**config.mk**
```make
export PLATFORM = ihp-sg13g2
export DESIGN_NAME = pac_move_ctrl_flat
export DESIGN_NICKNAME = d
export VERILOG_FILES = /design/src/rtl/pac_move_ctrl_if.sv /design/src/rtl/pac_move_ctrl.sv /design/src/flat_wrapper.sv
export SDC_FILE = /design/constraint.sdc
export NUM_CORES = 1
export LEC_CHECK = 0
export ABC_AREA = 1
export BUFFER_PORTS_ARGS = -buffer_cell sg13g2_buf_2
export CAP_MARGIN = 15
export CORE_MARGIN = 17
export CORE_UTILIZATION = 50
export DETAILED_ROUTE_END_ITERATION = 12
export GPL_TIMING_DRIVEN = 0
export PLACE_DENSITY = 0.82
export SKIP_CTS_REPAIR_TIMING = 1
export SYNTH_ARGS = -nofsm -noshare
export SYNTH_HDL_FRONTEND = slang
export SYNTH_SLANG_ARGS = --single-unit
```
**constraint.sdc**
```tcl
create_clock -name clk -period 1.92 [get_ports clk]
set_clock_uncertainty 0.2 [all_clocks]
set_input_delay 0.096 -clock clk [delete_from_list [all_inputs] [get_ports clk]]
set_output_delay 0.096 -clock clk [all_outputs]
set_load 0.05 [all_outputs]
```
**src/rtl/pac_move_ctrl_if.sv**
```systemverilog
// Signal bundle between the Pac-Man movement controller and the game side
// (key inputs, maze wall flags, game_over, and the move / start pulses back).
// Handshake: there is no valid/ready here. Keys, walls and game_over are levels
// sampled on rising clk; m_*, e_start are one-cycle pulses that the datapath
// must act on in the cycle they are high; running is a level.
interface pac_move_ctrl_if;
   logic key_up;
   logic key_down;
   logic key_left;
   logic key_right;
   logic wall_up;
   logic wall_down;
   logic wall_left;
   logic wall_right;
   logic game_over;
   logic m_up;
   logic m_down;
   logic m_left;
   logic m_right;
   logic e_start;
   logic running;

   // Game / datapath side
   modport master (
      output key_up, key_down, key_left, key_right,
      output wall_up, wall_down, wall_left, wall_right,
      output game_over,
      input  m_up, m_down, m_left, m_right, e_start, running
   );

   // Movement controller side
   modport slave (
      input  key_up, key_down, key_left, key_right,
      input  wall_up, wall_down, wall_left, wall_right,
      input  game_over,
      output m_up, m_down, m_left, m_right, e_start, running
   );
endinterface

```
**src/rtl/pac_move_ctrl.sv**
```systemverilog
// Pac-Man movement controller: IDLE -> START -> RUN FSM, a move-rate tick
// counter, a current direction and a sticky queued direction. Every
// MOVE_DIV cycles in RUN it issues at most one registered move pulse,
// preferring the queued turn and falling back to the current heading.
module pac_move_ctrl #(
   parameter int MOVE_DIV = 5000000
) (
   input  logic                 clk,
   input  logic                 reset,
   pac_move_ctrl_if.slave       bus,
   output logic [1:0]           o_dbg_state
);

   localparam int CW = $clog2(MOVE_DIV);
   localparam logic [CW-1:0] TICK_MAX = CW'(MOVE_DIV - 1);

   typedef enum logic [1:0] {
      S_IDLE  = 2'd0,
      S_START = 2'd1,
      S_RUN   = 2'd2
   } state_t;

   typedef enum logic [1:0] {
      D_UP    = 2'd0,
      D_DOWN  = 2'd1,
      D_LEFT  = 2'd2,
      D_RIGHT = 2'd3
   } dir_t;

   state_t          r_state;
   state_t          w_next;
   logic [CW-1:0]   r_cnt;
   dir_t            r_cur_dir;
   logic            r_cur_vld;
   dir_t            r_q_dir;
   logic            r_q_vld;
   logic            r_m_up;
   logic            r_m_down;
   logic            r_m_left;
   logic            r_m_right;
   logic            r_e_start;
   logic            r_running;

   logic            w_key_any;
   dir_t            w_key_dir;
   logic [3:0]      w_walls;
   logic            w_tick;
   logic            w_mv_en;
   dir_t            w_mv_dir;
   logic            w_adopt;

   // Walls indexed by direction code so a dir can select its own flag
   assign w_walls   = {bus.wall_right, bus.wall_left, bus.wall_down, bus.wall_up};
   assign w_key_any = bus.key_up | bus.key_down | bus.key_left | bus.key_right;
   // game_over wins over a tick landing in the same cycle
   assign w_tick    = (r_state == S_RUN) && !bus.game_over && (r_cnt == TICK_MAX);

   // Highest-priority pressed key: up > down > left > right
   always_comb begin
      w_key_dir = D_UP;
      if (bus.key_up)         w_key_dir = D_UP;
      else if (bus.key_down)  w_key_dir = D_DOWN;
      else if (bus.key_left)  w_key_dir = D_LEFT;
      else if (bus.key_right) w_key_dir = D_RIGHT;
   end

   // Move decision at a tick: queued turn first, else keep current heading
   always_comb begin
      w_mv_en  = 1'b0;
      w_mv_dir = r_cur_dir;
      w_adopt  = 1'b0;
      if (w_tick) begin
         if (r_q_vld && !w_walls[r_q_dir]) begin
            w_mv_en  = 1'b1;
            w_mv_dir = r_q_dir;
            w_adopt  = 1'b1;
         end else if (r_cur_vld && !w_walls[r_cur_dir]) begin
            w_mv_en  = 1'b1;
            w_mv_dir = r_cur_dir;
         end
      end
   end

   // Next-state logic
   always_comb begin
      w_next = r_state;
      case (r_state)
         S_IDLE:  if (w_key_any) w_next = S_START;
         S_START: w_next = S_RUN;
         S_RUN:   if (bus.game_over) w_next = S_IDLE;
         default: w_next = S_IDLE;
      endcase
   end

   // State register
   always_ff @(posedge clk or negedge reset) begin
      if (!reset) r_state <= S_IDLE;
      else        r_state <= w_next;
   end

   // Tick counter: runs only while staying in RUN, otherwise parked at 0
   always_ff @(posedge clk or negedge reset) begin
      if (!reset) begin
         r_cnt <= '0;
      end else if (r_state == S_RUN && !bus.game_over) begin
         r_cnt <= (r_cnt == TICK_MAX) ? '0 : r_cnt + CW'(1);
      end else begin
         r_cnt <= '0;
      end
   end

   // Direction registers. IDLE keeps the heading cleared and tracks the keys
   // so the press that starts the game is already queued on entry to START.
   // A press on the tick edge overwrites the queue after the adoption clear.
   always_ff @(posedge clk or negedge reset) begin
      if (!reset) begin
         r_cur_dir <= D_UP;
         r_cur_vld <= 1'b0;
         r_q_dir   <= D_UP;
         r_q_vld   <= 1'b0;
      end else begin
         case (r_state)
            S_IDLE: begin
               r_cur_vld <= 1'b0;
               r_q_vld   <= w_key_any;
               r_q_dir   <= w_key_dir;
            end
            S_START: begin
               r_cur_vld <= 1'b0;
               if (w_key_any) begin
                  r_q_vld <= 1'b1;
                  r_q_dir <= w_key_dir;
               end
            end
            S_RUN: begin
               if (w_adopt) begin
                  r_cur_dir <= r_q_dir;
                  r_cur_vld <= 1'b1;
                  r_q_vld   <= 1'b0;
               end
               if (w_key_any) begin
                  r_q_vld <= 1'b1;
                  r_q_dir <= w_key_dir;
               end
            end
            default: begin
               r_cur_vld <= 1'b0;
               r_q_vld   <= 1'b0;
            end
         endcase
      end
   end

   // Registered outputs: one-hot move pulse, start pulse, running level
   always_ff @(posedge clk or negedge reset) begin
      if (!reset) begin
         r_m_up    <= 1'b0;
         r_m_down  <= 1'b0;
         r_m_left  <= 1'b0;
         r_m_right <= 1'b0;
         r_e_start <= 1'b0;
         r_running <= 1'b0;
      end else begin
         r_m_up    <= w_mv_en && (w_mv_dir == D_UP);
         r_m_down  <= w_mv_en && (w_mv_dir == D_DOWN);
         r_m_left  <= w_mv_en && (w_mv_dir == D_LEFT);
         r_m_right <= w_mv_en && (w_mv_dir == D_RIGHT);
         r_e_start <= (w_next == S_START);
         r_running <= (w_next == S_RUN);
      end
   end

   assign bus.m_up    = r_m_up;
   assign bus.m_down  = r_m_down;
   assign bus.m_left  = r_m_left;
   assign bus.m_right = r_m_right;
   assign bus.e_start = r_e_start;
   assign bus.running = r_running;
   assign o_dbg_state = r_state;

endmodule

```
**src/flat_wrapper.sv**
```systemverilog
// flat-port wrapper written by rule: the top's interface ports become plain ports
module pac_move_ctrl_flat 
#(
   parameter int MOVE_DIV = 5000000
)
  (clk, reset, o_dbg_state, bus_key_up, bus_key_down, bus_key_left, bus_key_right, bus_wall_up, bus_wall_down, bus_wall_left, bus_wall_right, bus_game_over, bus_m_up, bus_m_down, bus_m_left, bus_m_right, bus_e_start, bus_running);
  pac_move_ctrl_if bus_i ();
  input  logic clk;
  input  logic reset;
  output logic [1:0] o_dbg_state;
  input wire logic [$bits(bus_i.key_up)-1:0] bus_key_up;
  input wire logic [$bits(bus_i.key_down)-1:0] bus_key_down;
  input wire logic [$bits(bus_i.key_left)-1:0] bus_key_left;
  input wire logic [$bits(bus_i.key_right)-1:0] bus_key_right;
  input wire logic [$bits(bus_i.wall_up)-1:0] bus_wall_up;
  input wire logic [$bits(bus_i.wall_down)-1:0] bus_wall_down;
  input wire logic [$bits(bus_i.wall_left)-1:0] bus_wall_left;
  input wire logic [$bits(bus_i.wall_right)-1:0] bus_wall_right;
  input wire logic [$bits(bus_i.game_over)-1:0] bus_game_over;
  output wire logic [$bits(bus_i.m_up)-1:0] bus_m_up;
  output wire logic [$bits(bus_i.m_down)-1:0] bus_m_down;
  output wire logic [$bits(bus_i.m_left)-1:0] bus_m_left;
  output wire logic [$bits(bus_i.m_right)-1:0] bus_m_right;
  output wire logic [$bits(bus_i.e_start)-1:0] bus_e_start;
  output wire logic [$bits(bus_i.running)-1:0] bus_running;
  assign bus_i.key_up = bus_key_up;
  assign bus_i.key_down = bus_key_down;
  assign bus_i.key_left = bus_key_left;
  assign bus_i.key_right = bus_key_right;
  assign bus_i.wall_up = bus_wall_up;
  assign bus_i.wall_down = bus_wall_down;
  assign bus_i.wall_left = bus_wall_left;
  assign bus_i.wall_right = bus_wall_right;
  assign bus_i.game_over = bus_game_over;
  assign bus_m_up = bus_i.m_up;
  assign bus_m_down = bus_i.m_down;
  assign bus_m_left = bus_i.m_left;
  assign bus_m_right = bus_i.m_right;
  assign bus_e_start = bus_i.e_start;
  assign bus_running = bus_i.running;
  pac_move_ctrl #(.MOVE_DIV(MOVE_DIV)) u_core (.clk(clk), .reset(reset), .bus(bus_i), .o_dbg_state(o_dbg_state));
endmodule
```
==> After elaboration in Yosys (flattened, before gate mapping) <==
Cells that the tools add are included.
{ "op_classes": {"reduce_logical": 18, "eq_ne": 12, "n_lt_le_gt_ge": 2, "muxes": 28, "bitwise": 3, "n_addsub": 1} }
{ "ops": {"columns": ["cell", "count"], "rows": [
  ["$mux 23", 2],
  ["$add 23x1->23 const B", 1],
  ["$eq 23x23->1 const B", 1],
  ["$mux 2", 9],
  ["$mux 1", 12],
  ["$eq 2x2->1 const B", 4],
  ["$logic_and 1x1->1", 8],
  ["$eq 2x1->1 const B", 3],
  ["$lt 2x3->1 const B", 2],
  ["$ne 2x1->1 const B", 3],
  ["$pmux 2 s3", 1],
  ["$reduce_and 2->1", 3],
  ["$bmux 1 s2", 2],
  ["$logic_not 2->1", 2],
  ["$pmux 2 s2", 1],
  ["$logic_not 1->1", 3],
  ["$ne 3x1->1 const B", 1],
  ["$or 1x1->1", 3],
  ["$pmux 1 s3", 1],
  ["$reduce_bool 2->1", 1],
  ["$reduce_or 2->1", 1]
]} }
{ "word_totals": {"out_inout_bits": 8, "input_bits": 11, "ff_bits": 37, "word_cells": 76} }

==> Longest topological paths before layout <==
Gate-level depths: netlist (run 1).
{ "depth": {"word_depth": 9, "ltp_mapped": 12, "ltp_nobuf": 11} }

==> Worst setup path after synthesis (run 1) <==
No wires, ideal clock.
{ "synth_timing": {"kind": "flip-flop to flip-flop", "start": "register u_core.r_cnt[0]", "end": "register u_core.r_cnt[22]", "setup_slack_ns": 0.102, "required_ns": 1.601, "n_path_buf": 0, "synth_period_minus_slack_ns": 1.818, "stages_incl_launch_ff": 12, "arrival_time_ns": 1.499, "setup_ns": 0.119, "path_cell_list": "dfrbpq_1 nand2_2 nor3_2 nand4_1 nor3_2 nand4_1 nor3_2 nand3_1 nor3_2 nand2_2 nand2_2 nor2b_2"} }
{ "synth_between": {"elab_chain_cells": 3, "word_cells_on_any_way": 4, "classes_between": "1 x add/sub; 1 x eq/ne; 2 x mux"} }
{ "synth_lines": {"columns": ["element", "line_no", "source"], "rows": [
  ["start: declaration", "pac_move_ctrl.sv:32", "logic [CW-1:0] r_cnt;"],
  ["start signal: assignment", "pac_move_ctrl.sv:106", "r_cnt <= (r_cnt == TICK_MAX) ? '0 : r_cnt + CW'(1);"],
  ["$add 23x1->23 / $eq 23x23->1 (equally long branches)", "pac_move_ctrl.sv:106", null],
  ["$mux 23 (*)", "pac_move_ctrl.sv:106", null],
  ["$mux 23 (*)", "pac_move_ctrl.sv:105", "end else if (r_state == S_RUN && !bus.game_over) begin"]
]} }
Mark *: on every way between the ends. The rest lies on a longest branch, timed or not.
A chain may end at the register's enable or synchronous reset.

==> Final worst setup path (run 1) <==
{ "layout_timing": {"start": "register u_core.r_cnt[0]", "end": "register u_core.r_cnt[20]"} }
Same word-level chain as after synthesis.

==> results.yml, run 1 <==
run_status:
  status: "finished with violations"
  violations: "setup timing"
place:
  dpl_worst_slack_ns: -0.193
  placed_cells_incl_taps: 216
  numPortBuffers: 18
  gp_congestion: 0.506
  dp_hpwl_um: 3410
logic_synthesis:
  synth_cells: 192
  yosysSeqAreaShare: 0.574
  synth_common_cells: "dfrbpq_1, nor2_1, inv_1"
  synth_seq_cells: 35
  netlist_area_um2: 2990
  ys.warnings.count: 1
  avgSynthCellArea_um2: 15.6
  ys_types: 19
  yosysTopAreaCell: "dfrbpq_1"
  ys.flop_type: "dfrbpq_1"
  synthTopCellsByArea: "dfrbpq_1, nor2_1, nor3_1, inv_1, o21ai_1"
  syn_nets: 203
  yosys.area.top_type_share: 0.574
worst_setup_path:
  path_max_fanout: 5
  critPathKind: "reg2reg"
  cp-start-kind: "register"
  worstPathArrival_ns: 1.89
  r2r_setup_slack_ns: -0.06
  cp-end-kind: "register"
  required_ns: 1.83
  r2r_cells: 12
  r2r_start: "u_core.r_cnt[0]"
  cp-startpoint: "u_core.r_cnt[0]"
  crit_end: "u_core.r_cnt[20]"
  r2r_end: "u_core.r_cnt[20]"
floorplanning:
  coreArea_um2: 5520
  start_util: 0.541
  die_width_um: 111
  dieArea_um2: 12400
  num_tap_cells: 0
  std_cell_rows: 19
  pin_count: 19
  die_h_um: 111
sta:
  fin_crit_sh: 1.03
  setup_ws_ns: -0.0592
  min_period_ns: 1.98
  max_freq_mhz: 505
  worstMarginPinSlew_ns: 0.235
  fanout_violations: 0
  setup_viol: 3
  drv_slew: 0
  rsz0062_at_grt: "yes"
  slew_headroom: 0.906
  hold_viol: 0
clock_network:
  cts_tree: "built"
  cts_made_buffers: 9
  clk_latency_ns: 0.22
  h-tree-depth: 3
  cts_root_buf: "buf_4"
  cts_sinks: 35
  cts_buffer_depth: 2
  clk_pin_slew_ns: 0.04
worst_hold_path:
  hold_path_class: "in2reg"
  holdPathStages: 5
final_layout:
  nets: 258
  drive_gt1_frac: 0.156
  syn_to_final_growth_pct: 19.8
  finalNonFillerCells: 250
  diodes: 0
  finalCoreUtilization: 0.649
  nFillCells: 286
pwr:
  p_total_mw: 1.66
  powerDensity_nw_per_um2: 465
  power_frac_seq: 0.646
  power.internal_mw: 1.30
  ir_worst_vdd_v: 0.00550
  power_frac_comb: 0.143
  clockPowerShare: 0.211
  power_switching_mw: 0.361
  p_leak_nw: 139
  swShare: 0.217
global_routing:
  grt_overflow: 0
  grt_pass1_wl_um: 7850
  grt_pass1_vias: 1370
  grt_usage: 0.0578
  grt_antenna_before_repair: 0
  grt_max_degree: 9
route:
  wl_per_cell_um: 20.4
  final_antenna_net_count: 0
  vias_per_cell: 5.80
  drt_iter0_drc: 98
  detail_route.first_pass.iterations: 4
  drc_errors: 0
  wirelength_um: 5100
  routed-via-count: 1451
flow_run:
  cap_violations: 0
[layer usage]
metal | routed length [um] | GRT usage | vias to the layer above
Metal1 | - | - | 763
Metal2 | 2960 | 0.158 | 642
Metal3 | 1920 | 0.0821 | 44
Metal4 | 226 | 0.000387 | 2
Metal5 | 1 | 0 | -
[through the flow]
step / setup TNS, ns / cell area [um^2] / hold slack (ns)
floorplan: 0 / 2990 / -0.00699
global placement: -0.248 / 3150 / 0.0696
detailed placement: -0.658 / 3190 / 0.0771
CTS: -0.794 / 3350 / -0.116
global route: -0.668 / 3580 / 0.0237
finish: -0.132 / 3580 / 0.00986
[registers in the layout (all words and copies together), names as in the netlist]
register / cells
u_core.r_cnt: 23
u_core.r_cur_dir: 2
u_core.r_q_dir: 2
u_core.bus.e_start: 1
u_core.bus.m_down: 1
u_core.bus.m_left: 1
u_core.bus.m_right: 1
u_core.bus.m_up: 1
u_core.bus.running: 1
u_core.r_cur_vld: 1
u_core.r_q_vld: 1
[worst min-delay path by stage]
| stage | slack [ns] | endpoint | start |
|---|---|---|---|
| global placement | 0.07 | u_core.r_cnt[0] | u_core.r_cnt[0] |
| CTS | -0.12 | u_core.r_q_dir[0] | bus_key_up |
| global route | 0.02 | u_core.bus.e_start | bus_key_right |
| floorplan | -0.007 | u_core.bus.e_start | reset |
| detailed placement | 0.08 | u_core.r_cnt[0] | u_core.r_cnt[0] |
| finish | 0.01 | u_core.bus.e_start | bus_key_right |
[placed cells by master (no fill, tap or decap), drive strengths merged]
master,n
buf,50
inv,36
nor2,35
dfrbpq,35
nor3,25
nand2,19
o21ai,14
nand3,7
dlygate4sd3,7
a21oi,5
nand4,4
nor4,4
nor2b,3
and2,2
nand2b,2
a21o,1
nand3b,1
[power groups by stage]
stage	combinational [mW]	clock, mW	sequential (mW)
global placement	0.212	0	1.08
CTS	0.221	0.357	1.07
floorplan	0.118	0	1.11
global route	0.259	0.395	1.08
finish	0.238	0.350	1.07
detailed placement	0.221	0	1.08
[final cells by class]
| type | instances | area (um^2) | share of cell area |
|---|---|---|---|
| sequential | 35 | 1720 | 0.480 |
| multi-input combinational | 122 | 1080 | 0.302 |
| timing repair buffer | 44 | 423 | 0.118 |
| inverter | 31 | 169 | 0.0472 |
| clock buffer | 9 | 131 | 0.0365 |
| buffer | 4 | 29.0 | 0.00811 |
| clock inverter | 5 | 27.2 | 0.00761 |
[kinds of logic (layout without fill, tap and decap cells)]
logic type,after synthesis,in the layout,synth area share
flops,35,35,0.574
simple gates,102,102,0.298
compound gates,20,20,0.0620
buf+inv,35,93,0.0662
[worst max-delay path: stages (launching register included)]
cell and delay, ns:
dfrbpq_2 0.20, nand2_2 0.08, nor3_2 0.14, nand4_1 0.19
nor3_2 0.16, nand4_1 0.19, nor3_2 0.14, nand3_1 0.10
buf_4 0.10, nor3_2 0.15, buf_1 0.11, nor2_1 0.03
nor2b_1 0.07
(Power assumes the default switching activity.)
==> run 2, diff against run 1 <==
==> constraint.sdc (replaced) <==
create_clock -name clk -period 1.92 [get_ports clk]
set_clock_uncertainty 0.2 [all_clocks]
set_input_delay 0.384 -clock clk [delete_from_list [all_inputs] [get_ports clk]]
set_output_delay 0.384 -clock clk [all_outputs]
set_load 0.05 [all_outputs]
==> run 2 against run 1 <==
Against the previous run: the flow still finishes with violations (setup timing); sequential share of layout area rose by 1.6 points; utilization fell by 2.1 points; critical endpoint unchanged; maximum frequency rose by 0.18%; via count fell by 2.6%; clock power barely moved; flip-flop and latch count did not move; non-clock buffer count fell by 7; combinational power fell by 5%; largest power group unchanged; sequential power barely moved.
==> results.yml, run 2 (synthesis results as in run 1) <==
flow_run:
  cap_violations: 0
sta:
  fanout_violations: 0
  rsz0062_at_grt: "yes"
  worstMarginPinSlew_ns: 0.236
  min_period_ns: 1.98
  drv_slew: 0
  max_freq_mhz: 506
  fin_crit_sh: 1.03
  setup_viol: 3
  hold_viol: 0
  fin_setup_tns_ns: -0.122
  setup_ws_ns: -0.0557
  slew_headroom: 0.906
floorplanning:
  num_tap_cells: 0
  coreArea_um2: 5520
  pin_count: 19
  die_h_um: 111
  die_width_um: 111
  std_cell_rows: 19
  dieArea_um2: 12400
  start_util: 0.541
clock_network:
  h-tree-depth: 3
  cts_sinks: 35
  cts_buffer_depth: 2
  cts_made_buffers: 9
  clk_pin_slew_ns: 0.04
  cts_root_buf: "buf_4"
  cts_tree: "built"
  clk_latency_ns: 0.22
final_layout:
  max_flop_register: "u_core.r_cnt"
  final_cell_mix: "inv_1, nor2_1, dfrbpq_1"
  syn_to_final_growth_pct: 16.0
  nFillCells: 295
  diodes: 0
  largest_reg_flops: 23
  layout_commonest_cell: "inv_1"
  drive_gt1_frac: 0.160
  reg.largest.list: "u_core.r_cnt x23, u_core.r_cur_dir x2, u_core.r_q_dir x2"
  nets: 251
run_status:
  violations: "setup timing"
  status: "finished with violations"
pwr:
  power_frac_seq: 0.651
  power_frac_comb: 0.137
  ir_worst_vdd_v: 0.00666
  clockPowerShare: 0.212
  power.internal_mw: 1.29
  swShare: 0.217
  p_leak_nw: 143
  powerDensity_nw_per_um2: 476
  power_switching_mw: 0.357
  p_total_mw: 1.65
worst_setup_path:
  cp_slowest_cell: "dfrbpq_2"
  r2r_setup_slack_ns: -0.06
  path_max_fanout: 5
  crit_top_cell: "nor3_2"
  r2r_start: "u_core.r_cnt[0]"
  critPathKind: "reg2reg"
  r2r_cells: 12
  required_ns: 1.83
  cp-start-kind: "register"
  critical-path-max-stage-delay_ns: 0.20
  path_cells: "nand2_2 > nor3_2 > nand4_1 > nor3_2 > nand4_1 > nor3_2 > nand3_1 > buf_4 > nor3_2 > buf_1 > nor2_1 > nor2b_1"
  cp-end-kind: "register"
  r2r_end: "u_core.r_cnt[20]"
  worstPathArrival_ns: 1.88
place:
  dp_hpwl_um: 3410
  numPortBuffers: 18
  gp_congestion: 0.506
worst_hold_path:
  hold_path_class: "reg2reg"
  whs_endpoint: "u_core.r_q_vld"
  hp-start: "u_core.r_q_vld"
  holdPathStages: 2
route:
  wirelength_um: 4910
  detail_route.first_pass.iterations: 4
  final_antenna_net_count: 0
  routed-via-count: 1413
  wl_per_cell_um: 20.2
  vias_per_cell: 5.81
  drt_iter0_drc: 108
  route.metal3.wl_um: 1910
  wl_metal4_um: 198
  drc_errors: 0
  drt-metal2-wl_um: 2790
global_routing:
  grt_overflow: 0
  grt_pass1_vias: 1370
  grt_usage: 0.0578
  grt_pass1_wl_um: 7850
  grt_max_degree: 9
  grt_antenna_before_repair: 0
## run 2: cell types whose count changed in the layout (fill, tap and decap cells not counted)
cell and change:
dlygate4sd3_1 -7
## run 2: final cells by class
cell class | count | area [um^2] | share of cell area
multi-input combinational | 122 | 1080 | 0.312
clock inverter | 5 | 27.2 | 0.00786
clock buffer | 9 | 131 | 0.0377
timing repair buffer | 37 | 308 | 0.0891
inverter | 31 | 169 | 0.0487
buffer | 4 | 29.0 | 0.00838
sequential | 35 | 1720 | 0.496
## run 2: worst max-delay path: cells and delay by family, from the launching register on
kind	cells	cell delay [ns]
flops	1	0.20
simple gates	10	1.25
buf+inv	2	0.21
## run 2: worst max-delay path by stage
stage / start / end / slack, ns
CTS: u_core.r_cnt[0] / u_core.r_cnt[22] / -0.21
global placement: u_core.r_cnt[0] / u_core.r_cnt[22] / -0.11
floorplan: u_core.r_cnt[0] / u_core.r_cnt[22] / 0.10
detailed placement: u_core.r_cnt[0] / u_core.r_cnt[22] / -0.19
finish: u_core.r_cnt[0] / u_core.r_cnt[20] / -0.06
global route: u_core.r_cnt[0] / u_core.r_cnt[22] / -0.18
## run 2: per-layer routing
layer   vias up  global-route usage  part of all wire
Metal1      749                   -                 -
Metal2      625               0.158              0.57
Metal3       37              0.0821              0.39
Metal4        2            0.000387             0.040
Metal5        -                   0           0.00020
## run 2: per-stage QoR
step	worst slack (ns)	instances	utilization	cell area, um^2	hold slack, ns
2_1_floorplan	0.102	192	-	2990	0.0579
3_3_place_gp	-0.107	210	0.571	3150	0.0696
3_5_place_dp	-0.193	216	0.579	3190	0.0771
4_1_cts	-0.210	230	0.608	3350	0.0948
5_1_grt	-0.182	243	0.628	3460	0.116
6_report	-0.0557	243	0.628	3460	0.0921
## run 2: power by group through the flow
stage               clock network, mW  logic, mW  registers (mW)
floorplan                           0      0.118            1.11
finish                          0.350      0.226            1.07
CTS                             0.357      0.221            1.07
global placement                    0      0.212            1.08
global route                    0.395      0.246            1.08
detailed placement                  0      0.221            1.08
==> run 3, diff against run 2 <==
ABC_AREA = unset   (was 1)
PLACE_DENSITY = 0.78   (was 0.82)
clock period = 1.9 ns   (was 1.92 ns; I/O delays follow)
==> run 3 against run 2 <==
Against the previous run: the run now ends clean; sequential share of layout area fell by 4.9 points; combinational power rose by 27%; final area rose by 11%; critical path type unchanged.
==> results.yml, run 3 <==
floorplanning:
  die_width_um: 117
  coreArea_um2: 6550
  num_tap_cells: 0
  start_util: 0.525
  die_h_um: 117
  pin_count: 19
  std_cell_rows: 21
  dieArea_um2: 13700
worst_setup_path:
  cp-start-kind: "register"
  required_ns: 1.81
  cp-end-kind: "register"
  critical-path-max-stage-delay_ns: 0.34
  r2r_start: "u_core.r_cnt[0]"
  crit_top_cell: "nand4_1"
  path_cells: "nand4_1 > nor4_2 > nand4_1 > mux2_1"
  critPathKind: "reg2reg"
  r2r_setup_slack_ns: 0.24
  path_max_fanout: 6
  r2r_cells: 4
  cp_slowest_cell: "nor4_2"
  cp-startpoint: "u_core.r_cnt[0]"
  worstPathArrival_ns: 1.56
logic_synthesis:
  ys_types: 24
  avgSynthCellArea_um2: 17.0
  yosysMostFrequentCell: "dfrbpq_1"
  synth-compound-area-share: 0.0759
  synth_common_cells: "dfrbpq_1, nor2_1, nand4_1"
  synth_seq_cells: 35
  syn_nets: 213
  synthTopCellsByArea: "dfrbpq_1, nor2_1, nand4_1, or3_1, a21oi_1"
  ys.flop_type: "dfrbpq_1"
  synth_comb_area_leader: "simple AND/OR/NAND/NOR gates"
  yosysSeqAreaShare: 0.498
  yosys.area_share.simple: 0.281
  yosysTopAreaCell: "dfrbpq_1"
  yosys.area.top_type_share: 0.498
  synth-xor-area-share: 0.0549
  ys.warnings.count: 1
  synth_cells: 202
  synthMuxAreaShare: 0.0485
  netlist_area_um2: 3440
global_routing:
  grt_pass1_wl_um: 9400
  grt_antenna_before_repair: 0
  grt_overflow: 0
  grt_usage: 0.0615
  grt_pass1_vias: 1630
  grt_max_degree: 9
final_layout:
  nFillCells: 348
  nets: 252
  reg.largest.list: "u_core.r_cnt x23, u_core.r_cur_dir x2, u_core.r_q_dir x2"
  layout_commonest_cell: "dfrbpq_1"
  drive_gt1_frac: 0.123
  final_cell_mix: "dfrbpq_1, nor2_1, buf_1"
  syn_to_final_growth_pct: 11.4
  multi_input_comb_area_um2: 1580
  stdcell_area_um2: 3830
  diodes: 0
  max_flop_register: "u_core.r_cnt"
  largest_reg_flops: 23
  finalCoreUtilization: 0.585
  seqCellArea_um2: 1710
sta:
  max_freq_mhz: 604
  slew_headroom: 0.847
  fin_crit_sh: 0.872
  setup_viol: 0
  drv_slew: 0
  fanout_violations: 0
  rsz0062_at_grt: "no"
  worstMarginPinSlew_ns: 0.385
  fin_setup_tns_ns: 0
  min_period_ns: 1.66
  hold_viol: 0
pwr:
  p_leak_nw: 185
  powerDensity_nw_per_um2: 448
  power_switching_mw: 0.382
  power.internal_mw: 1.33
  power_frac_comb: 0.167
  ir_worst_vdd_v: 0.00328
  clockPowerShare: 0.209
  power_frac_seq: 0.623
  swShare: 0.223
clock_network:
  h-tree-depth: 3
  cts_buffer_depth: 2
  cts_made_buffers: 9
  clk_pin_slew_ns: 0.04
  clk_latency_ns: 0.23
  cts_sinks: 35
  cts_tree: "built"
  cts_root_buf: "buf_4"
route:
  detail_route.first_pass.iterations: 4
  drt_iter0_drc: 66
  final_antenna_net_count: 0
  vias_per_cell: 6.49
  drc_errors: 0
  routed-via-count: 1583
  wl_per_cell_um: 23.3
  wirelength_um: 5690
place:
  dp_hpwl_um: 4350
  gp_congestion: 0.501
  numPortBuffers: 18
  placed_area_um2: 3680
worst_hold_path:
  hold_path_class: "in2async"
flow_run:
  cap_violations: 0
run_status:
  status: "completed"
## run 3: cell count changes after synthesis, moves of 9 or more
| cell | change |
|---|---|
| or3_1 | +10 |
| inv_1 | -20 |
| nor2_1 | -13 |
| nor3_1 | -12 |
| nand2_1 | -9 |
| nand4_1 | +9 |
## run 3: cell type report
| type | count | area share |
|---|---|---|
| flip-flops and latches | 35 | 0.447 |
| multi-input cells | 145 | 0.413 |
| repair buffers | 28 | 0.0615 |
| clock buffers | 9 | 0.0341 |
| plain buffers | 11 | 0.0213 |
| inverters | 11 | 0.0156 |
| clock inverters | 5 | 0.00710 |
## run 3: kinds of logic after synthesis
group | Yosys count
simple gates | 98
flops | 35
compound gates | 27
buf+inv | 22
xor+xnor | 13
mux | 7
## run 3: worst paths after layout
path / to
setup / recovery: u_core.r_cur_dir[1]
hold / removal: u_core.r_cnt[9]
setup reg to reg: u_core.r_cur_dir[1]
hold reg to reg: u_core.r_cnt[0]
max in group asynchronous: u_core.r_cnt[0]
min in group clk: u_core.r_cnt[0]
## run 3: per-layer routing
layer   vias to the layer above  global-route usage  wire length [um]
Metal5                        -                   0                12
Metal4                        2                   0               211
Metal3                       42              0.0984              2500
Metal2                      709               0.154              2970
Metal1                      830                   -                 -
## run 3: power groups by stage
stage	Sequential, mW	Clock (mW)	Combinational, mW
after CTS	1.07	0.367	0.288
final	1.07	0.360	0.287
after global routing	1.07	0.402	0.311
after detailed placement	1.08	0	0.287
after global placement	1.09	0	0.264
after floorplan	1.12	0	0.164
## run 3: per-stage QoR
| stage | hold WS [ns] | cells | setup WS (ns) | total power, mW |
|---|---|---|---|---|
| global placement | 0.119 | 220 | 0.262 | 1.36 |
| detailed placement | 0.120 | 230 | 0.260 | 1.37 |
| CTS | 0.128 | 244 | 0.239 | 1.73 |
| floorplan | 0.0938 | 202 | 0.449 | 1.28 |
| global route | 0.107 | 244 | 0.0920 | 1.79 |
| finish | 0.128 | 244 | 0.244 | 1.72 |
## run 3: worst max-delay path, delay by kind of cell (launching register included)
kind	cells	cell delay [ns]
AND/OR/NAND/NOR	3	0.91
flip-flops	1	0.24
multiplexers	1	0.19
